File: src/rtl/ex_mem_reg_ctrl_pkg.sv
// Shared types for the EX/MEM boundary: datapath words, write-back source select
// and the data-memory request controller states.
package ex_mem_reg_ctrl_pkg;

    localparam int WORD_BITS = 32;
    localparam int REG_BITS  = 5;

    typedef logic [WORD_BITS-1:0] word_t;
    typedef logic [REG_BITS-1:0]  regbits_t;

    typedef enum logic [1:0] {
        RD_ALU = 2'd0,
        RD_MEM = 2'd1,
        RD_PC4 = 2'd2,
        RD_LUI = 2'd3
    } reg_dest_mux_selection;

    typedef enum logic [1:0] {
        IDLE   = 2'd0,
        WAIT   = 2'd1,
        HALTED = 2'd2
    } mem_ctrl_state_t;

    // A simultaneous load+store request resolves to the store alone: {ren, wen}.
    function automatic logic [1:0] store_wins(input logic ren, input logic wen);
        return {ren & ~wen, wen};
    endfunction

endpackage

File: src/rtl/ex_mem_reg_ctrl_mem_req_fsm.sv
// Data-memory request controller: tracks the outstanding access, generates the
// cache strobes, the upstream stall and the stall-cycle counter.
module mem_req_fsm
    import ex_mem_reg_ctrl_pkg::*;
#(
    parameter int CNT_W = 32
) (
    input  logic            CLK,
    input  logic            nRST,
    input  logic            enable,
    input  logic            flush,
    input  logic            dren_in,
    input  logic            dwen_in,
    input  logic            halt_in,
    input  logic            dren_q,
    input  logic            dwen_q,
    input  logic            dhit,
    output logic            advance,
    output logic            mem_busy,
    output logic            dmemREN,
    output logic            dmemWEN,
    output logic [CNT_W-1:0] stall_cnt,
    output mem_ctrl_state_t state
);

    mem_ctrl_state_t state_r;
    mem_ctrl_state_t next_state_s;
    logic            take_new_s;
    logic            new_mem_op_s;
    logic [CNT_W-1:0] stall_cnt_r;

    assign mem_busy     = (state_r == WAIT) && !dhit;
    assign dmemREN      = (state_r == WAIT) && dren_q;
    assign dmemWEN      = (state_r == WAIT) && dwen_q;
    assign advance      = enable && !mem_busy && (state_r != HALTED);
    assign take_new_s   = advance && !flush;
    assign new_mem_op_s = dren_in || dwen_in;
    assign stall_cnt    = stall_cnt_r;
    assign state        = state_r;

    // Next-state selection; halt takes precedence over a co-issued memory op.
    always_comb begin
        next_state_s = state_r;
        case (state_r)
            IDLE: begin
                if (take_new_s && halt_in) begin
                    next_state_s = HALTED;
                end else if (take_new_s && new_mem_op_s) begin
                    next_state_s = WAIT;
                end else begin
                    next_state_s = IDLE;
                end
            end
            WAIT: begin
                if (!dhit) begin
                    next_state_s = WAIT;
                end else if (take_new_s && halt_in) begin
                    next_state_s = HALTED;
                end else if (take_new_s && new_mem_op_s) begin
                    next_state_s = WAIT;
                end else begin
                    next_state_s = IDLE;
                end
            end
            HALTED:  next_state_s = HALTED;
            default: next_state_s = IDLE;
        endcase
    end

    // State register.
    always_ff @(posedge CLK or negedge nRST) begin
        if (!nRST) begin
            state_r <= IDLE;
        end else begin
            state_r <= next_state_s;
        end
    end

    // Saturating count of stalled cycles.
    always_ff @(posedge CLK or negedge nRST) begin
        if (!nRST) begin
            stall_cnt_r <= {CNT_W{1'b0}};
        end else if (mem_busy && (stall_cnt_r != {CNT_W{1'b1}})) begin
            stall_cnt_r <= stall_cnt_r + {{(CNT_W-1){1'b0}}, 1'b1};
        end
    end

endmodule

File: src/rtl/ex_mem_reg_ctrl.sv
// EX/MEM pipeline register with the data-memory request controller attached;
// fields only move when the stage may advance, and halt freezes everything.
module ex_mem_reg_ctrl
    import ex_mem_reg_ctrl_pkg::*;
#(
    parameter int WORD_W = 32,
    parameter int REG_W  = 5,
    parameter int CNT_W  = 32
) (
    input  logic                  CLK,
    input  logic                  nRST,
    input  logic                  enable_EX_MEM,
    input  logic                  flush_EX_MEM,
    input  logic                  dREN_ID_EX,
    input  logic                  dWEN_ID_EX,
    input  logic                  WEN_ID_EX,
    input  logic                  halt_ID_EX,
    input  reg_dest_mux_selection reg_dest_ID_EX,
    input  logic [WORD_W-1:0]     alu_result,
    input  logic [WORD_W-1:0]     rdat2_ID_EX,
    input  logic [REG_W-1:0]      wsel,
    input  logic                  dhit,
    input  logic [WORD_W-1:0]     dmemload,
    output logic                  dREN_EX_MEM,
    output logic                  dWEN_EX_MEM,
    output logic                  WEN_EX_MEM,
    output logic                  halt_EX_MEM,
    output reg_dest_mux_selection reg_dest_EX_MEM,
    output logic [WORD_W-1:0]     alu_result_EX_MEM,
    output logic [WORD_W-1:0]     store_data_EX_MEM,
    output logic [REG_W-1:0]      wsel_EX_MEM,
    output logic                  dmemREN,
    output logic                  dmemWEN,
    output logic [WORD_W-1:0]     dmemaddr,
    output logic [WORD_W-1:0]     dmemstore,
    output logic [WORD_W-1:0]     mem_rdata,
    output logic                  mem_busy,
    output logic [CNT_W-1:0]      stall_cnt
);

    logic            advance_s;
    mem_ctrl_state_t state_s;
    logic [1:0]      rw_s;

    assign rw_s      = store_wins(dREN_ID_EX, dWEN_ID_EX);
    assign dmemaddr  = alu_result_EX_MEM;
    assign dmemstore = store_data_EX_MEM;
    assign mem_rdata = dmemload;

    mem_req_fsm #(.CNT_W(CNT_W)) u_fsm (
        .CLK       (CLK),
        .nRST      (nRST),
        .enable    (enable_EX_MEM),
        .flush     (flush_EX_MEM),
        .dren_in   (dREN_ID_EX),
        .dwen_in   (dWEN_ID_EX),
        .halt_in   (halt_ID_EX),
        .dren_q    (dREN_EX_MEM),
        .dwen_q    (dWEN_EX_MEM),
        .dhit      (dhit),
        .advance   (advance_s),
        .mem_busy  (mem_busy),
        .dmemREN   (dmemREN),
        .dmemWEN   (dmemWEN),
        .stall_cnt (stall_cnt),
        .state     (state_s)
    );

    // Pipeline fields; a completed access not followed by an advance drops its request bits.
    always_ff @(posedge CLK or negedge nRST) begin
        if (!nRST) begin
            dREN_EX_MEM       <= 1'b0;
            dWEN_EX_MEM       <= 1'b0;
            WEN_EX_MEM        <= 1'b0;
            halt_EX_MEM       <= 1'b0;
            reg_dest_EX_MEM   <= RD_ALU;
            alu_result_EX_MEM <= {WORD_W{1'b0}};
            store_data_EX_MEM <= {WORD_W{1'b0}};
            wsel_EX_MEM       <= {REG_W{1'b0}};
        end else if (advance_s) begin
            if (flush_EX_MEM) begin
                dREN_EX_MEM       <= 1'b0;
                dWEN_EX_MEM       <= 1'b0;
                WEN_EX_MEM        <= 1'b0;
                halt_EX_MEM       <= 1'b0;
                reg_dest_EX_MEM   <= RD_ALU;
                alu_result_EX_MEM <= {WORD_W{1'b0}};
                store_data_EX_MEM <= {WORD_W{1'b0}};
                wsel_EX_MEM       <= {REG_W{1'b0}};
            end else begin
                dREN_EX_MEM       <= rw_s[1];
                dWEN_EX_MEM       <= rw_s[0];
                WEN_EX_MEM        <= WEN_ID_EX;
                halt_EX_MEM       <= halt_ID_EX;
                reg_dest_EX_MEM   <= reg_dest_ID_EX;
                alu_result_EX_MEM <= alu_result;
                store_data_EX_MEM <= rdat2_ID_EX;
                wsel_EX_MEM       <= wsel;
            end
        end else if ((state_s == WAIT) && dhit) begin
            dREN_EX_MEM <= 1'b0;
            dWEN_EX_MEM <= 1'b0;
        end
    end

endmodule

File: config.mk
export PLATFORM = ihp-sg13g2
export DESIGN_NAME = ex_mem_reg_ctrl
export DESIGN_NICKNAME = d
export VERILOG_FILES = /design/src/rtl/ex_mem_reg_ctrl_pkg.sv /design/src/rtl/ex_mem_reg_ctrl_mem_req_fsm.sv /design/src/rtl/ex_mem_reg_ctrl.sv
export SDC_FILE = /design/constraint.sdc
export NUM_CORES = 1
export LEC_CHECK = 0
export ABC_CLOCK_PERIOD_IN_PS = 1630
export BUFFER_PORTS_ARGS = -buffer_cell sg13g2_buf_4
export CORE_UTILIZATION = 40
export DETAILED_ROUTE_END_ITERATION = 8
export PLACE_DENSITY = 0.7
export SKIP_LAST_GASP = 1
export SLEW_MARGIN = 0
export SYNTH_ARGS = -nofsm -noshare
export SYNTH_HDL_FRONTEND = slang
export SYNTH_SLANG_ARGS = --single-unit
File: constraint.sdc
create_clock -name CLK -period 1.63 [get_ports CLK]
set_clock_uncertainty 0.05 [all_clocks]
set_input_delay 0.4075 -clock CLK [delete_from_list [all_inputs] [get_ports CLK]]
set_output_delay 0.4075 -clock CLK [all_outputs]
set_load 0.02 [all_outputs]
File: ihp-sg13g2_excerpts/config.mk
# From ihp-sg13g2/config.mk (excerpt)
# A value set with ?= is a default, which the design's own settings replace.
export DONT_USE_CELLS += \
sg13g2_lgcp_1 \
sg13g2_sighold \
sg13g2_slgcp_1 \
sg13g2_dfrbp_2
export CORE_MARGIN ?= 17.5
export PLACE_DENSITY ?= 0.65
export MIN_ROUTING_LAYER    ?= Metal2
export MAX_ROUTING_LAYER    ?= Metal5
File: ihp-sg13g2_excerpts/tech.lef
# From ihp-sg13g2/lef/sg13g2_tech.lef (excerpt)
LAYER Metal1
  TYPE ROUTING ;
  DIRECTION HORIZONTAL ;
  PITCH 0.42 ;
  WIDTH 0.16 ;
END Metal1
LAYER Metal2
  TYPE ROUTING ;
  DIRECTION VERTICAL ;
  PITCH 0.48 ;
  WIDTH 0.20 ;
END Metal2
LAYER Metal3
  TYPE ROUTING ;
  DIRECTION HORIZONTAL ;
  PITCH 0.42 ;
  WIDTH 0.20 ;
END Metal3
LAYER Metal4
  TYPE ROUTING ;
  DIRECTION VERTICAL ;
  PITCH 0.48 ;
  WIDTH 0.20 ;
END Metal4
LAYER Metal5
  TYPE ROUTING ;
  DIRECTION HORIZONTAL ;
  PITCH 0.42 ;
  WIDTH 0.20 ;
END Metal5
# From ihp-sg13g2/lef/sg13g2_stdcell.lef (excerpt)
SITE CoreSite
  CLASS CORE ;
  SIZE 0.48 BY 3.78 ;
END CoreSite
File: ihp-sg13g2_excerpts/setRC.tcl
# From ihp-sg13g2/setRC.tcl (excerpt)
# kohm/um and pF/um, for estimates until the routed wires are extracted.
set_layer_rc -layer Metal2 -resistance 2.53519E-03 -capacitance 1.69121E-04
set_layer_rc -layer Metal3 -resistance 1.54329E-03 -capacitance 1.82832E-04
set_layer_rc -layer Metal4 -resistance 6.31424E-04 -capacitance 1.66454E-04
set_layer_rc -layer Metal5 -resistance 6.84051E-04 -capacitance 8.57431E-05
set_wire_rc -signal -resistance 2.07259E-03 -capacitance 1.73072E-04
set_wire_rc -clock -resistance 2.48603E-03 -capacitance 1.44812E-04
File: ihp-sg13g2_excerpts/cells.lib
/* An excerpt, not the whole library; the values are those that the flow read. Cells: for some kinds
   of gate, the type with the most total area after synthesis (run 1). It also covers part of the
   worst setup path after synthesis (run 1). Some of that path's arcs have their delay table, in
   full. Further tables are examples, with their first few index points only. Other cells,
   attributes and tables are omitted. */
/* ihp-sg13g2/lib/sg13g2_stdcell_typ_1p20V_25C.lib */
library (sg13g2_stdcell_typ_1p20V_25C) {
  delay_model : table_lookup;
  capacitive_load_unit (1,pf);
  leakage_power_unit : "1pW";
  time_unit : "1ns";
  voltage_unit : "1V";
  nom_temperature : 25;
  nom_voltage : 1.2;
  operating_conditions (sg13g2_stdcell_typ_1p20V_25C) {
    process : 1;
    temperature : 25;
    voltage : 1.2;
  }
  power_lut_template (POWER_7x7ds1) {
    variable_1 : input_transition_time;
    variable_2 : total_output_net_capacitance;
  }
  lu_table_template (TIMING_DELAY_7x7ds1) {
    variable_1 : input_net_transition;
    variable_2 : total_output_net_capacitance;
  }
  power_lut_template (passive_POWER_7x1ds1) {
    variable_1 : input_transition_time;
  }
  cell (sg13g2_a22oi_1) {
    area : 10.8486;
    cell_leakage_power : 138.865;
    pin (Y) {
      direction : "output";
      function : "!((A1*A2)+(B1*B2))";
      max_capacitance : 0.3;
      internal_power () {
        related_pin : "B2";
        rise_power (POWER_7x7ds1) {
          index_1 ("0.0186, 0.0966, 0.174");
          index_2 ("0.001, 0.0234, 0.039");
          values ( \
            "0.00281697, 0.00308297, 0.00307013", \
            "0.0025287, 0.00283682, 0.00290259", \
            "0.00258575, 0.00281569, 0.0028064" \
          );
        }
      }
    }
    pin (A1) {
      direction : "input";
      capacitance : 0.00310361;
    }
    pin (A2) {
      direction : "input";
      capacitance : 0.00309569;
    }
    pin (B1) {
      direction : "input";
      capacitance : 0.00303787;
    }
    pin (B2) {
      direction : "input";
      capacitance : 0.00301539;
    }
  }
  cell (sg13g2_and4_2) {
    area : 16.3296;
    pin (X) {
      direction : "output";
      function : "(A*B*C*D)";
      max_capacitance : 0.6;
      timing () {
        related_pin : "A";
        timing_sense : positive_unate;
        timing_type : combinational;
        cell_rise (TIMING_DELAY_7x7ds1) {
          index_1 ("0.0186, 0.0966, 0.174, 0.3294, 0.6408, 1.263, 2.5074");
          index_2 ("0.001, 0.0468, 0.078, 0.1296, 0.216, 0.36, 0.6");
          values ( \
            "0.14227, 0.241777, 0.28901, 0.363027, 0.483532, 0.683175, 1.01573", \
            "0.174226, 0.273951, 0.321487, 0.395438, 0.516409, 0.717071, 1.04849", \
            "0.202519, 0.303009, 0.350588, 0.424863, 0.54581, 0.745874, 1.07851", \
            "0.246947, 0.350296, 0.398105, 0.472495, 0.593498, 0.793834, 1.12605", \
            "0.312647, 0.424253, 0.472528, 0.545647, 0.667243, 0.867597, 1.19993", \
            "0.405162, 0.530017, 0.580158, 0.654325, 0.773821, 0.972674, 1.30435", \
            "0.534839, 0.684228, 0.736955, 0.815581, 0.936277, 1.13238, 1.46315" \
          );
        }
      }
    }
    pin (A) {
      direction : "input";
      capacitance : 0.00237367;
    }
    pin (B) {
      direction : "input";
      capacitance : 0.00249258;
    }
    pin (C) {
      direction : "input";
      capacitance : 0.00249039;
    }
    pin (D) {
      direction : "input";
      capacitance : 0.0024971;
    }
  }
  cell (sg13g2_buf_1) {
    area : 7.2576;
    cell_leakage_power : 110.317;
    pin (X) {
      direction : "output";
      function : "A";
      max_capacitance : 0.3;
    }
    pin (A) {
      direction : "input";
      capacitance : 0.00226339;
    }
  }
  cell (sg13g2_dfrbpq_1) {
    area : 48.9888;
    cell_leakage_power : 510.516;
    pin (Q) {
      direction : "output";
      function : "IQ";
      max_capacitance : 0.3;
    }
    pin (CLK) {
      direction : "input";
      capacitance : 0.00276968;
      internal_power () {
        rise_power (passive_POWER_7x1ds1) {
          index_1 ("0.0186, 0.0966");
          values ( \
            "0.0110468, 0.0106605" \
          );
        }
      }
    }
    pin (D) {
      direction : "input";
      capacitance : 0.00141962;
    }
    pin (RESET_B) {
      direction : "input";
      capacitance : 0.00508666;
    }
    ff (IQ,IQN) {
      clear : "RESET_B'";
      clocked_on : "CLK";
      next_state : "D";
    }
  }
  cell (sg13g2_nand4_1) {
    area : 10.8864;
    pin (Y) {
      direction : "output";
      function : "!(A*B*C*D)";
      max_capacitance : 0.3;
      timing () {
        related_pin : "D";
        timing_sense : negative_unate;
        timing_type : combinational;
        cell_fall (TIMING_DELAY_7x7ds1) {
          index_1 ("0.0186, 0.0966, 0.174, 0.3294, 0.6408, 1.263, 2.5074");
          index_2 ("0.001, 0.0234, 0.039, 0.0648, 0.108, 0.18, 0.3");
          values ( \
            "0.0829563, 0.26089, 0.383439, 0.585524, 0.924268, 1.4886, 2.429", \
            "0.108794, 0.289985, 0.412895, 0.615797, 0.954387, 1.51909, 2.45905", \
            "0.1265, 0.313436, 0.436884, 0.639755, 0.978807, 1.54337, 2.48389", \
            "0.15249, 0.354015, 0.480567, 0.684932, 1.02435, 1.58912, 2.53059", \
            "0.187634, 0.422377, 0.557601, 0.77073, 1.11463, 1.68012, 2.62139", \
            "0.228723, 0.531543, 0.685669, 0.918641, 1.28188, 1.86062, 2.80524", \
            "0.284925, 0.693449, 0.885356, 1.15815, 1.56272, 2.18255, 3.1595" \
          );
        }
      }
    }
    pin (A) {
      direction : "input";
      capacitance : 0.00287103;
    }
    pin (B) {
      direction : "input";
      capacitance : 0.00301034;
    }
    pin (C) {
      direction : "input";
      capacitance : 0.00302907;
    }
    pin (D) {
      direction : "input";
      capacitance : 0.00299934;
    }
  }
  cell (sg13g2_nor4_2) {
    area : 21.7728;
    pin (Y) {
      direction : "output";
      function : "!(A+B+C+D)";
      max_capacitance : 0.6;
      timing () {
        related_pin : "B";
        timing_sense : negative_unate;
        timing_type : combinational;
        cell_rise (TIMING_DELAY_7x7ds1) {
          index_1 ("0.0186, 0.0966, 0.174, 0.3294, 0.6408, 1.263, 2.5074");
          index_2 ("0.001, 0.0468, 0.078, 0.1296, 0.216, 0.36, 0.6");
          values ( \
            "0.106402, 0.381209, 0.565723, 0.870422, 1.38039, 2.23012, 3.64633", \
            "0.131772, 0.407908, 0.592791, 0.898184, 1.40872, 2.25888, 3.6756", \
            "0.148284, 0.429142, 0.614416, 0.91995, 1.43094, 2.28123, 3.69725", \
            "0.171035, 0.469407, 0.655678, 0.961455, 1.47611, 2.32276, 3.73989", \
            "0.198486, 0.541047, 0.735455, 1.04524, 1.55715, 2.40812, 3.82583", \
            "0.229612, 0.652975, 0.869757, 1.19948, 1.724, 2.5772, 3.99471", \
            "0.283305, 0.82364, 1.08197, 1.45514, 2.02385, 2.90841, 4.33699" \
          );
        }
      }
    }
    pin (A) {
      direction : "input";
      capacitance : 0.00575888;
    }
    pin (B) {
      direction : "input";
      capacitance : 0.00571716;
    }
    pin (C) {
      direction : "input";
      capacitance : 0.00567206;
    }
    pin (D) {
      direction : "input";
      capacitance : 0.00553397;
    }
  }
}
# After elaboration in Yosys (flattened, before gate mapping)
# Cells that the tools add are included.
# totals
regBits,109
latchBits,0
ram_bits,0
mem_bits_ro,0
in_bits,112
output_inout_bits,206
wordCells,48
n_memories,0
# classes
addsub,1
n_mul,0
div,0
n_lt_le_gt_ge,0
n_eq_ne,4
n_shift,0
n_mux,15
bitwise_logic,2
n_reduce_logical,16
# ops
operator,count
two-way mux 32 bit,2
adder 32 x 1 -> 32 bit (second input constant),1
!= test 32 bit (second input constant),1
logical AND 1 bit,10
two-way mux 1 bit,8
two-way mux 2 bit,3
one-hot mux 2 bit (3 select lines),1
two-way mux 5 bit,1
logical NOT 1 bit,3
equality test 2 x 1 -> 1 bit (second input constant),1
equality test 2 bit (second input constant),1
logical NOT 2 bit,1
!= test 2 bit (second input constant),1
nonzero test 2 bit,1
AND 1 bit,1
logical OR 1 bit,1
inverter 1 bit,1

# Logic depth before layout (Yosys ltp)
# Gate-level depths: netlist (run 1).
# logic_depth
ltp_word,11
mapped_depth,8
mapped_depth_nobuf,6

# Cells and area by module
# From an unflattened synthesis (run 1), not the netlist that was laid out.
# hier_totals
hier_cells,503
hier_area_um2,9568.8
# modules_own_cells
mod,instances,cells_each,area_per_inst_um2,seq_area_each_um2
ex_mem_reg_ctrl,1,343,6596.9,3674.2
mem_req_fsm,1,160,2971.9,1665.6

# Least setup slack after synthesis (run 1)
# No wires, ideal clock.
# synth_timing
path_kind,reg-to-reg
from,register u_fsm.stall_cnt_r[3] (netlist: u_fsm.stall_cnt[3])
to,register u_fsm.stall_cnt_r[27] (netlist: u_fsm.stall_cnt[27])
setup_ps,125
t_arrival_ps,1209
required_time_ps,1455
setup_slack_ps,246
stages_incl_launch_ff,6
path_buffers,0
synth_period_minus_slack_ps,1384
path_cell_list,dfrbpq_1 -> and4_2 -> nand4_1 -> nor4_2 -> nand4_1 -> xnor2_1
# synth_between
elab_chain_cells,2
word_cells_on_any_way,3
cone_classes,1 x add/sub; 1 x eq/ne; 1 x reduce/logical
# synth_rtl
element,line_no,source
from (decl),ex_mem_reg_ctrl_mem_req_fsm.sv:30,logic [CNT_W-1:0] stall_cnt_r;
from (signal assigned),ex_mem_reg_ctrl_mem_req_fsm.sv:82,stall_cnt_r <= {CNT_W{1'b0}};
from (signal assigned),ex_mem_reg_ctrl_mem_req_fsm.sv:84,"stall_cnt_r <= stall_cnt_r + {{(CNT_W-1){1'b0}}, 1'b1};"
branches (longest 2 deep; another with adder 32 x 1 -> 32 bit),n/a,
# Several ways; the timed one is not identified.
# A chain may end at the register's enable or synchronous reset.

# Final worst setup path (run 1)
# layout_timing
from,register u_fsm.state_r[0] (netlist: u_fsm.state[0])
to,output mem_busy
# layout_between
elab_chain_cells,2
# layout_rtl
element,line_no,source
from (decl),ex_mem_reg_ctrl_mem_req_fsm.sv:26,mem_ctrl_state_t state_r;
from (signal assigned),ex_mem_reg_ctrl_mem_req_fsm.sv:75,state_r <= next_state_s;
equality test 2 x 1 -> 1 bit,ex_mem_reg_ctrl_mem_req_fsm.sv:32,assign mem_busy = (state_r == WAIT) && !dhit;
logical AND 1 bit,ex_mem_reg_ctrl_mem_req_fsm.sv:32,
to (decl),ex_mem_reg_ctrl.sv:37,"output logic mem_busy,"
# Every way passes these cells.

# Cells and area after synthesis (run 1), for the excerpt's cell types
# synth_cells_by_type
cell_type,count,area_um2
dfrbpq_1,109,5339.8
a22oi_1,79,857.0
buf_1,108,783.8
nand4_1,7,76.2
nor4_2,3,65.3
and4_2,1,16.3
types not in the excerpt (23),203,1669.2
total,510,8807.7

# Cell delays on the worst setup path before layout (run 1)
# No wires, ideal clock.
# synth_path_start
path_kind,reg-to-reg
launch_clk_at_ns,0.0000
# synth_arcs
cell_type,pins,edges,in_slew_ns,load_cap_pF,cell_delay_ns,t_out_ns
dfrbpq_1,CLK -> Q,rise -> rise,0.0000,0.0350,0.2446,0.2446
and4_2,A -> X,rise -> rise,0.1495,0.0144,0.2229,0.4675
nand4_1,B -> Y,rise -> fall,0.0662,0.0088,0.1503,0.6178
nor4_2,B -> Y,fall -> rise,0.1473,0.0269,0.3008,0.9186
nand4_1,D -> Y,rise -> fall,0.2859,0.0051,0.1811,1.0996
xnor2_1,B -> Y,fall -> fall,0.1098,0.0014,0.1093,1.2090
# synth_capture
t_arrival_ns,1.2090
required_time_ns,1.4552
setup_slack_ns,0.2462

==> out/metrics.csv, run 1 <==
stage;metric;value;unit
outcome;status;finished with violations;
outcome;failed_checks;fanout limit;
cells_and_area;commonest_non_fill_non_tap_cells_in_the_layout;254 x sg13g2_buf_4, 109 x sg13g2_dfrbpq_1, 90 x sg13g2_inv_1;
synthesis;synth_area_per_cell;17.3;um^2
setup_path;worst_setup_path_start_kind;register;
sta;timing.final.hold_violations;0;
route;routed_length_on_metal4;287;um
route;via_count;4016;
cells_and_area;layout.cells.most_common;sg13g2_buf_4;
setup_path;cp-end-kind;output port;
global_route;wire_length_of_the_first_global_routing_pass;32100;um
cells_and_area;layoutNonFillerInstCount;727;
setup_path;cp_data_required_time;1.17;ns
route;wl_per_cell;30.1;um
sta;max_clock_freq;662;MHz
route;wire_length_the_detailed_router_placed_on_metal2;11300;um
setup_path;startpoint;u_fsm.state[0];
global_route;grt_max_degree;17;
synthesis;synth.yosys.warnings;1;
floorplan;chipWidth;183;um
synthesis;synth_seq_area_share;60.6;%
floorplan;core.rowCount;38;
synthesis;ys_types;29;
placed_design;place.detailed.hpwl;18300;um
floorplan;floorplan.initialDensity;41.5;%
worst_hold_path;timing.hold.worst.class;reg -> reg;
synthesis;synth_flop_cell;sg13g2_dfrbpq_1;
clock_tree;clockBufferDepth;2;
setup_path;timing.critical_path.slowest_stage_cell;sg13g2_dfrbpq_1;
cells_and_area;area_used_by_multi_input_combinational_logic;2160;um^2
route;top_routing_layer_in_use;Metal5;
synthesis;synthXorXnorAreaFrac;3.13;%
setup_path;cp_max_fo;7;
route;drtPass1Iterations;4;
global_route;track_usage;8.58;%
pwr;p_per_area;823;nW/um^2
setup_path;timing.critical_path.cells;nor2b_2 > nand2_2 > inv_2 > buf_4;
placed_design;post-place-cells;702;
cells_and_area;filler_cell_count;1075;
setup_path;arrival;1.05;ns
cells_and_area;layout_net_count;838;
global_route;number_of_antenna_violations_at_the_first_check_in_global_routing;0;
floorplan;taps;0;
setup_path;criticalPathCategory;reg -> out;
sta;post-route-min-period;1.51;ns
clock_tree;clock-sinks;109;
synthesis;synth.top_cells.by_area;sg13g2_dfrbpq_1 61%, sg13g2_a22oi_1 9.7%, sg13g2_buf_1 8.9%;
synthesis;yosys.area.top_type;sg13g2_dfrbpq_1;
cells_and_area;final_core_utilization;60.5;%
route;drt.antenna.violating_nets;0;
sta;timing.setup.tns;0;ns
clock_tree;insertion_delay;0.30;ns
cells_and_area;layout-drive-gt1-share;39.2;%
sta;tightestPinTransition;0.365;ns
synthesis;postSynthCellCount;510;
synthesis;ys_seq_elements;109;
clock_tree;cts-buffers-inserted;17;
sta;final_min_period_over_clock_period;92.7;%
floorplan;io-pin-count;318;
synthesis;net_count_after_synthesis;622;
route;drt_first_iter_violations;136;
floorplan;coreArea;21200;um^2
synthesis;syn_area;8810;um^2
pwr;design_power_total;10.6;mW
route;average_vias_per_placed_instance;5.52;
pwr;vdd.ir_drop.worst;9710;uV
route;metal3RoutedLength;10200;um
global_route;grt_pass1_vias;4281;
clock_tree;clock_tree.root_cell;sg13g2_buf_8;
synthesis;synth-compound-area-share;11.3;%
synthesis;muxShareOfSynthArea;0.412;%
synthesis;post_synth_and_or_nand_nor_area_fraction;9.70;%
global_route;overflow;0;
setup_path;reg2reg_from;u_fsm.stall_cnt[6];
floorplan;die_h;183;um
pwr;power.static_leakage;641;nW
setup_path;critical_path.max_stage_delay;0.21;ns
placed_design;place.gp.congestion;0.553;
worst_hold_path;timing.hold.worst.start;u_fsm.stall_cnt[27];
route;routed_wl;21900;um
synthesis;area_share_of_the_largest_cell_type_after_synthesis;60.6;%
clock_tree;cts_hold_buf;0;
clock_tree;ctsHtreeMaxLevel;4;
cells_and_area;syn2layout_area_growth;45.9;%
route;drt_drc_violations_left;0;
sta;fanout_violations;1;
cells_and_area;seqCellArea;5340;um^2
clock_tree;clk_pin_slew;0.03;ns
cells_and_area;diodes;0;
run;cap_viol_max_count;0;
synthesis;synth_comb_area_leader;buffers and inverters;
sta;timing.final.setup_violations;0;
sta;tightest_slew_margin_relative_to_the_limit;85.4;%
placed_design;placement.io_buffers;253;
floorplan;design.die.area;33600;um^2
sta;maxSlewViolCount;0;
sta;grt_setup_unrepaired;false;
clock_tree;cts_tree;done;
[cell usage after synthesis, types with 7 or more instances]
master,count
sg13g2_a21oi_1,7
sg13g2_a22oi_1,79
sg13g2_and2_1,7
sg13g2_buf_1,108
sg13g2_dfrbpq_1,109
sg13g2_inv_1,87
sg13g2_nand2_1,14
sg13g2_nand3_1,11
sg13g2_nand4_1,7
sg13g2_nor2_1,9
sg13g2_nor3_1,8
sg13g2_xnor2_1,11
sg13g2_xor2_1,8
[critical path: cells and delay by family, from the launching register on]
family	cells	cell delay [ns]
AND/OR/NAND/NOR	2	0.32
buffers and inverters	2	0.23
flip-flops	1	0.21
[layout make-up]
type,instances,area share [%]
clock buffers,17,5.83
clock inverters,3,0.127
inverters,88,3.74
multi-input cells,200,16.8
flip-flops and latches,109,41.5
repair buffers,310,31.9
[power by group]
group / switching, mW / internal, mW
registers: 0.448 / 4.73
logic: 1.55 / 1.64
clock network: 0.741 / 1.47
total: 2.74 / 7.84
[per-layer routing]
layer | track usage (%) | vias to the layer above
Metal1 | - | 2125
Metal2 | 20.7 | 1833
Metal3 | 14.2 | 56
Metal4 | 0.0801 | 2
Metal5 | 0 | -
[flip-flops by register name, summed over array words and instances, names as in the netlist, 2 cells and up]
| name | cells |
|---|---|
| alu_result_EX_MEM | 32 |
| dmemstore | 32 |
| u_fsm.stall_cnt | 32 |
| wsel_EX_MEM | 5 |
| u_fsm.state | 2 |
| reg_dest_EX_MEM | 2 |
[per-stage QoR]
step                setup slack (ns)  hold WS (ns)  cell area (um^2)
finish                         0.119         0.246             12900
global route                 0.00781         0.220             12900
CTS                           0.0455         0.229             12800
detailed placement            0.0547         0.238             12000
global placement               0.134         0.236             12000
floorplan                      0.246         0.231              8810
[path summary, 6_finish.rpt]
kind | end | slack [ns] | cells past startpoint
worst max-delay path | mem_busy | 0.12 | 4
worst min-delay path | u_fsm.stall_cnt[27] | 0.25 | 1
worst max register to register | u_fsm.stall_cnt[27] | 0.13 | 5
worst min register to register | u_fsm.stall_cnt[27] | 0.25 | 1
max in group asynchronous | reg_dest_EX_MEM[1] | 0.81 | 3
min in group asynchronous | u_fsm.stall_cnt[1] | 0.37 | 2
[cell families after synthesis]
family | after synthesis
compound gates | 93
buf+inv | 201
simple gates | 86
mux | 2
flops | 109
xor+xnor | 19
[repair_timing]
action | 4_1_cts | 5_1_grt
gates resized for setup | 1 | 0
pin swaps | 0 | 2
gates cloned | 0 | 0
setup buffers | 0 | 5
setup endpoints to repair | 1 | 8
(Power assumes the default switching activity.)
==> run 2, diff against run 1 <==
--- a/config.mk
+++ b/config.mk
@@ -7,9 +7,9 @@
 export LEC_CHECK = 0
 export ABC_CLOCK_PERIOD_IN_PS = 1630
 export BUFFER_PORTS_ARGS = -buffer_cell sg13g2_buf_4
-export CORE_UTILIZATION = 40
+export CORE_UTILIZATION = 45
 export DETAILED_ROUTE_END_ITERATION = 8
-export PLACE_DENSITY = 0.7
+export PLACE_DENSITY = 0.78
 export SKIP_LAST_GASP = 1
 export SLEW_MARGIN = 0
 export SYNTH_ARGS = -nofsm -noshare
==> run 2 against run 1 <==
Compared with the run above:
- the run still ends with fanout limit unresolved
- register-to-register slack improved by 0.03 ns
- first-iteration DRC count is 49% higher
- clock power is essentially flat
- power up 0.33%
- critical path depth is 1 higher
- count of clock-buffer cells in the layout did not move
- final area shrank 0.18%
- global-route usage grew 1.2 points
- cell count shrank 0.83%
- sequential share of layout area up 0.076 points
- critical path type unchanged
- largest power group unchanged
==> out/metrics.csv, run 2 (synthesis gave the netlist of run 1 again) <==
stage;metric;value;unit;change
floorplan;die_h;175;um;-4.6%
cells_and_area;layout-drive-gt1-share;40.2;%;+1.0 points
pwr;sw_frac_of_total;26.2;%;+0.25 points
setup_path;cp-end-kind;output port;;
setup_path;cp_data_required_time;1.17;ns;about the same
global_route;gr-max-usage-layer;Metal2;;
pwr;power_frac_seq;48.9;%;about the same
floorplan;taps;0;;unchanged
route;wl_per_cell;30.8;um;+2.3%
placed_design;placement.io_buffers;253;;unchanged
sta;grt_setup_unrepaired;true;;
sta;maxSlewViolCount;0;;unchanged
pwr;internal_power;7.84;mW;about the same
floorplan;chipWidth;175;um;-4.6%
clock_tree;clock_tree.root_cell;sg13g2_buf_8;;
pwr;clock_power_share;20.9;%;about the same
clock_tree;cts_hold_buf;0;;unchanged
cells_and_area;commonest_non_fill_non_tap_cells_in_the_layout;256 x sg13g2_buf_4, 109 x sg13g2_dfrbpq_1, 90 x sg13g2_inv_1;;
global_route;grt_pass1_vias;4437;;+3.6%
global_route;use_metal3;15.6;%;+1.4 points
pwr;pwr-share-comb;30.2;%;about the same
route;drt_drc_violations_left;0;;unchanged
sta;timing.final.hold_violations;0;;unchanged
setup_path;timing.critical_path.cells;nor2b_2 > nand2_2 > buf_2 > inv_2 > buf_4;;
clock_tree;clockBufferDepth;2;;unchanged
sta;post-route-min-period;1.56;ns;+0.0462 ns
cells_and_area;layout.cells.most_common;sg13g2_buf_4;;
worst_hold_path;timing.hold.worst.class;in -> reg;;
cells_and_area;post-route-cell-area;12800;um^2;-0.18%
clock_tree;ctsHtreeMaxLevel;4;;unchanged
clock_tree;cts_tree;done;;
run;cap_viol_max_count;0;;unchanged
sta;tightest_slew_margin_relative_to_the_limit;84.8;%;-0.68 points
route;average_vias_per_placed_instance;5.74;;+4.0%
floorplan;coreArea;18900;um^2;-11%
route;drt.antenna.violating_nets;0;;unchanged
setup_path;arrival;1.10;ns;+0.05 ns
placed_design;place.detailed.hpwl;18400;um;+0.74%
global_route;wire_length_of_the_first_global_routing_pass;33700;um;+5.0%
route;drtPass1Iterations;4;;unchanged
sta;tightestPinTransition;0.382;ns;+0.0170 ns
placed_design;dpl-instance-area;12000;um^2;about the same
clock_tree;clk_pin_slew;0.03;ns;about the same
route;routed_wl;22200;um;+1.4%
pwr;vdd.ir_drop.worst;10900;uV;+12%
route;drt_first_iter_violations;203;;+49%
placed_design;place.gp.congestion;0.581;;+5.1%
setup_path;critical_path.max_stage_delay;0.22;ns;about the same
setup_path;timing.critical_path.slowest_stage_cell;sg13g2_dfrbpq_1;;
sta;max_clock_freq;642;MHz;-3.0%
setup_path;worst_setup_path_start_kind;register;;
cells_and_area;diodes;0;;unchanged
global_route;metal4_usage;0;%;-0.080 points
sta;timing.final.setup_violations;0;;unchanged
pwr;p_per_area;827;nW/um^2;+0.52%
cells_and_area;syn2layout_area_growth;45.6;%;
floorplan;io-pin-count;318;;unchanged
sta;timing.setup.tns;0;ns;unchanged
floorplan;design.die.area;30600;um^2;-9.0%
floorplan;core.rowCount;36;;-5.3%
global_route;grt_max_degree;17;;unchanged
clock_tree;insertion_delay;0.29;ns;about the same
pwr;power.static_leakage;505;nW;-21%
clock_tree;clock-sinks;109;;unchanged
route;via_count;4142;;+3.1%
clock_tree;cts-buffers-inserted;17;;unchanged
floorplan;floorplan.initialDensity;46.5;%;+5.0 points
global_route;overflow;0;;unchanged
outcome;failed_checks;fanout limit;;
global_route;number_of_antenna_violations_at_the_first_check_in_global_routing;0;;unchanged
outcome;status;finished with violations;;
cells_and_area;layout_net_count;832;;-0.72%
global_route;track_usage;9.80;%;+1.2 points
setup_path;cp_max_fo;7;;unchanged
global_route;grt_util_metal2;24.6;%;+3.9 points
cells_and_area;final_core_utilization;67.7;%;+7.2 points
sta;final_min_period_over_clock_period;95.5;%;+2.8 points
pwr;power.switching;2.78;mW;+1.3%
sta;fanout_violations;1;;unchanged
setup_path;criticalPathCategory;reg -> out;;
==> run 2: changes by cell type in the layout (fill, tap and decap cells not counted), sizes merged <==
cell and delta:
buf -6
==> run 2: final cells by class <==
class                   count  area [um^2]
clock buffers              17          749
clock inverters             3         16.3
fillers                   884         6110
inverters                  88          481
multi-input cells         200         2160
flip-flops and latches    109         5340
repair buffers            304         4080
==> run 2: power groups by stage <==
stage	Sequential (mW)	Clock [mW]	Combinational [mW]
6_report	5.19	2.22	3.21
3_3_place_gp	5.18	0	3.19
4_1_cts	5.19	2.25	3.24
5_1_grt	5.27	2.34	3.39
2_1_floorplan	5.49	0	1.04
3_5_place_dp	5.22	0	3.23
==> run 2: routing by layer <==
metal	up-vias	wire length, um
Metal5	-	0
Metal4	0	266
Metal3	55	10100
Metal2	1973	11800
Metal1	2114	-
==> run 2: path summary, 6_finish.rpt <==
path / from / endpoint / slack, ns / depth (start not counted)
max in group asynchronous: nRST / dmemstore[18] / 0.81 / 3
min: reg_dest_ID_EX[1] / reg_dest_EX_MEM[1] / 0.25 / 3
min in group asynchronous: nRST / u_fsm.stall_cnt[15] / 0.27 / 1
max reg2reg: u_fsm.stall_cnt[6] / u_fsm.stall_cnt[17] / 0.16 / 5
min reg2reg: reg_dest_EX_MEM[1] / reg_dest_EX_MEM[1] / 0.25 / 2
max: u_fsm.state[0] / mem_busy / 0.07 / 5
==> run 2: critical path: cells and delay by family (launching register included) <==
kind / cells / cell delay, ns
buffers and inverters: 3 / 0.34
and+or+nand+nor: 2 / 0.25
DFF: 1 / 0.22
==> run 2: metrics by stage <==
step                      total power, mW  instances  setup slack [ns]  hold WS [ns]
after floorplan                      6.54        510             0.246         0.231
after global placement               8.38        697             0.148         0.235
after detailed placement             8.45        698            0.0733         0.244
after CTS                            10.7        719            0.0342         0.221
after global routing                 11.0        721           -0.0173         0.234
final                                10.6        721            0.0730         0.250
==> run 2: what timing repair did <==
item | CTS | global route
endpoints found under the hold margin | 0 | 0
setup buffers | 1 | 2
pin swaps | 0 | 1
endpoints found under the setup margin | 1 | 5
gates resized for setup | 1 | 2
==> run 3, diff against run 2 <==
--- a/config.mk
+++ b/config.mk
@@ -5,11 +5,12 @@
 export SDC_FILE = /design/constraint.sdc
 export NUM_CORES = 1
 export LEC_CHECK = 0
-export ABC_CLOCK_PERIOD_IN_PS = 1630
+export ABC_CLOCK_PERIOD_IN_PS = 1540
 export BUFFER_PORTS_ARGS = -buffer_cell sg13g2_buf_4
-export CORE_UTILIZATION = 45
+export CORE_UTILIZATION = 46
+export CTS_BUF_LIST = sg13g2_buf_4
 export DETAILED_ROUTE_END_ITERATION = 8
-export PLACE_DENSITY = 0.78
+export PLACE_DENSITY = 0.79
 export SKIP_LAST_GASP = 1
 export SLEW_MARGIN = 0
 export SYNTH_ARGS = -nofsm -noshare
==> constraint.sdc (replaced) <==
create_clock -name CLK -period 1.54 [get_ports CLK]
set_clock_uncertainty 0.05 [all_clocks]
set_input_delay 0.385 -clock CLK [delete_from_list [all_inputs] [get_ports CLK]]
set_output_delay 0.385 -clock CLK [all_outputs]
set_load 0.02 [all_outputs]
==> run 3 against run 2 <==
Compared with the run above:
- the flow still finishes with violations (fanout limit)
- count of clock-buffer cells in the layout unchanged
- critical path depth unchanged
- flip-flop and latch count unchanged
- sequential share of layout area increased by 1.3 points
- sequential power increased by 5.2%
- global-route usage about the same
- first-iteration DRC count decreased by 5.4%
- cell count increased by 1.1%
- power decreased by 7.2%
- critical path type is now reg -> reg
==> out/metrics.csv, run 3 (synthesis gave the netlist of run 1 again) <==
stage;metric;value;unit;change
worst_hold_path;worst_hold_path.endpoint;wsel_EX_MEM[3];;
clock_tree;clockBufferDepth;2;;unchanged
global_route;number_of_antenna_violations_at_the_first_check_in_global_routing;0;;unchanged
placed_design;place.gp.congestion;0.610;;+4.9%
worst_hold_path;timing.hold.worst.start;wsel[3];;
setup_path;worst_r2r_endpoint;u_fsm.stall_cnt[20];;
route;drtPass1Iterations;4;;unchanged
global_route;track_usage;9.80;%;about the same
setup_path;reg2regPathDepth;5;;unchanged
setup_path;criticalPathCategory;reg -> reg;;
sta;fanout_violations;1;;unchanged
cells_and_area;layout.cells.most_common;sg13g2_buf_4;;
route;average_vias_per_placed_instance;5.64;;-1.8%
clock_tree;cts_tree;done;;
clock_tree;cts_hold_buf;0;;unchanged
route;routed_length_on_metal4;379;um;+42%
sta;max_clock_freq;667;MHz;
route;via_count;4114;;-0.68%
sta;post-route-min-period;1.50;ns;
cells_and_area;commonest_non_fill_non_tap_cells_in_the_layout;275 x sg13g2_buf_4, 107 x sg13g2_dfrbpq_1, 90 x sg13g2_inv_1;;
route;metal3RoutedLength;9710;um;-4.0%
placed_design;placement.io_buffers;253;;unchanged
clock_tree;clk_pin_slew;0.05;ns;+0.02 ns
pwr;power.static_leakage;507;nW;+0.38%
clock_tree;ctsHtreeMaxLevel;4;;unchanged
route;drt_drc_violations_left;0;;unchanged
route;drt.antenna.violating_nets;0;;unchanged
run;cap_viol_max_count;0;;unchanged
global_route;grt_max_degree;17;;unchanged
clock_tree;cts-buffers-inserted;17;;unchanged
setup_path;worst_setup_path_start_kind;register;;
sta;final_min_period_over_clock_period;97.4;%;
floorplan;floorplan.initialDensity;47.0;%;+0.49 points
sta;grt_setup_unrepaired;true;;
cells_and_area;diodes;0;;unchanged
floorplan;core.rowCount;36;;unchanged
global_route;overflow;0;;unchanged
sta;timing.setup.tns;0;ns;unchanged
sta;maxSlewViolCount;0;;unchanged
cells_and_area;layout-drive-gt1-share;40.9;%;+0.66 points
setup_path;cp_max_fo;6;;-1
global_route;wire_length_of_the_first_global_routing_pass;33300;um;-1.2%
sta;tightest_slew_margin_relative_to_the_limit;85.5;%;+0.78 points
cells_and_area;syn2layout_area_growth;41.4;%;
setup_path;timing.reg2reg.setup_slack;0.04;ns;-0.12 ns
clock_tree;insertion_delay;0.30;ns;about the same
cells_and_area;post-route-cell-area;12500;um^2;-2.9%
floorplan;coreArea;18700;um^2;-1.0%
clock_tree;clock_tree.root_cell;sg13g2_buf_4;;
setup_path;arrival;1.63;ns;+0.53 ns
cells_and_area;layout_net_count;840;;+0.96%
setup_path;cp-end-kind;register;;
clock_tree;clock-sinks;109;;unchanged
sta;timing.final.setup_violations;0;;unchanged
cells_and_area;final_core_utilization;66.4;%;-1.3 points
pwr;design_power_total;9.85;mW;-7.2%
sta;tightestPinTransition;0.362;ns;-0.0196 ns
route;drt_first_iter_violations;192;;-5.4%
pwr;vdd.ir_drop.worst;11200;uV;+2.4%
setup_path;reg2reg_from;u_fsm.stall_cnt[3];;
worst_hold_path;timing.hold.worst.class;in -> reg;;
floorplan;io-pin-count;318;;unchanged
route;wire_length_the_detailed_router_placed_on_metal2;11800;um;+0.10%
placed_design;place.detailed.hpwl;18500;um;+0.53%
sta;timing.final.hold_violations;0;;unchanged
pwr;p_per_area;791;nW/um^2;-4.4%
route;routed_wl;21900;um;-1.2%
floorplan;die_h;173;um;-0.87%
floorplan;chipWidth;173;um;-0.87%
outcome;failed_checks;fanout limit;;
floorplan;taps;0;;unchanged
setup_path;cp_data_required_time;1.67;ns;+0.50 ns
floorplan;design.die.area;30100;um^2;-1.7%
worst_hold_path;hold_path_depth;3;;unchanged
placed_design;dpl-instance-area;12100;um^2;+0.72%
outcome;status;finished with violations;;
global_route;grt_pass1_vias;4371;;-1.5%
route;wl_per_cell;30.0;um;-2.3%
-- run 3: cell count changes in the layout (fill, tap and decap cells not counted), sizes merged --
| cell | previous run | this run |
|---|---|---|
| buf | 321 | 329 |
-- run 3: worst max-delay path by stage --
stage / start / endpoint / cells past startpoint
after floorplan: u_fsm.stall_cnt[3] / u_fsm.stall_cnt[27] / 5
after global placement: dhit / reg_dest_EX_MEM[1] / 8
after detailed placement: dhit / u_fsm.stall_cnt[6] / 8
after CTS: u_fsm.state[0] / mem_busy / 5
after global routing: u_fsm.stall_cnt[3] / u_fsm.stall_cnt[20] / 5
final: u_fsm.stall_cnt[3] / u_fsm.stall_cnt[20] / 5
-- run 3: final cells by class --
cell class	count	area, um^2
Sequential cell	109	5340
Fill cell	884	6290
Multi-Input combinational cell	200	2180
Timing Repair Buffer	312	4190
Clock inverter	3	16.3
Clock buffer	17	247
Inverter	88	484
-- run 3: what timing repair did --
action	CTS	global route
pin swaps	1	2
setup endpoints to repair	3	16
setup buffers	1	4
resized for setup	2	5
-- run 3: per-stage QoR --
stage / hold WS [ns] / cells / worst slack (ns)
floorplan: 0.231 / 510 / 0.156
global route: 0.182 / 729 / -0.0194
CTS: 0.204 / 725 / 0.00396
global placement: 0.234 / 704 / 0.0828
detailed placement: 0.245 / 704 / -0.00602
finish: 0.218 / 729 / 0.0403
-- run 3: where the power goes --
group / total, mW / switching (mW) / internal (mW)
logic: 3.40 / 1.66 / 1.74
registers: 5.46 / 0.478 / 4.98
clock network: 0.990 / 0.580 / 0.410
-- run 3: worst max-delay path, cell delays in order (launching register included) --
cell	delay [ns]
sg13g2_dfrbpq_1	0.25
sg13g2_and4_2	0.23
sg13g2_nand4_1	0.29
sg13g2_nor4_2	0.31
sg13g2_nand3_1	0.15
sg13g2_xnor2_1	0.10
-- run 3: metal layers --
metal	GRT usage (%)	vias up	part of all wire (%)
Metal1	-	2129	-
Metal2	25.3	1912	54
Metal3	15.1	73	44
Metal4	0.0149	0	1.7
Metal5	0	-	0
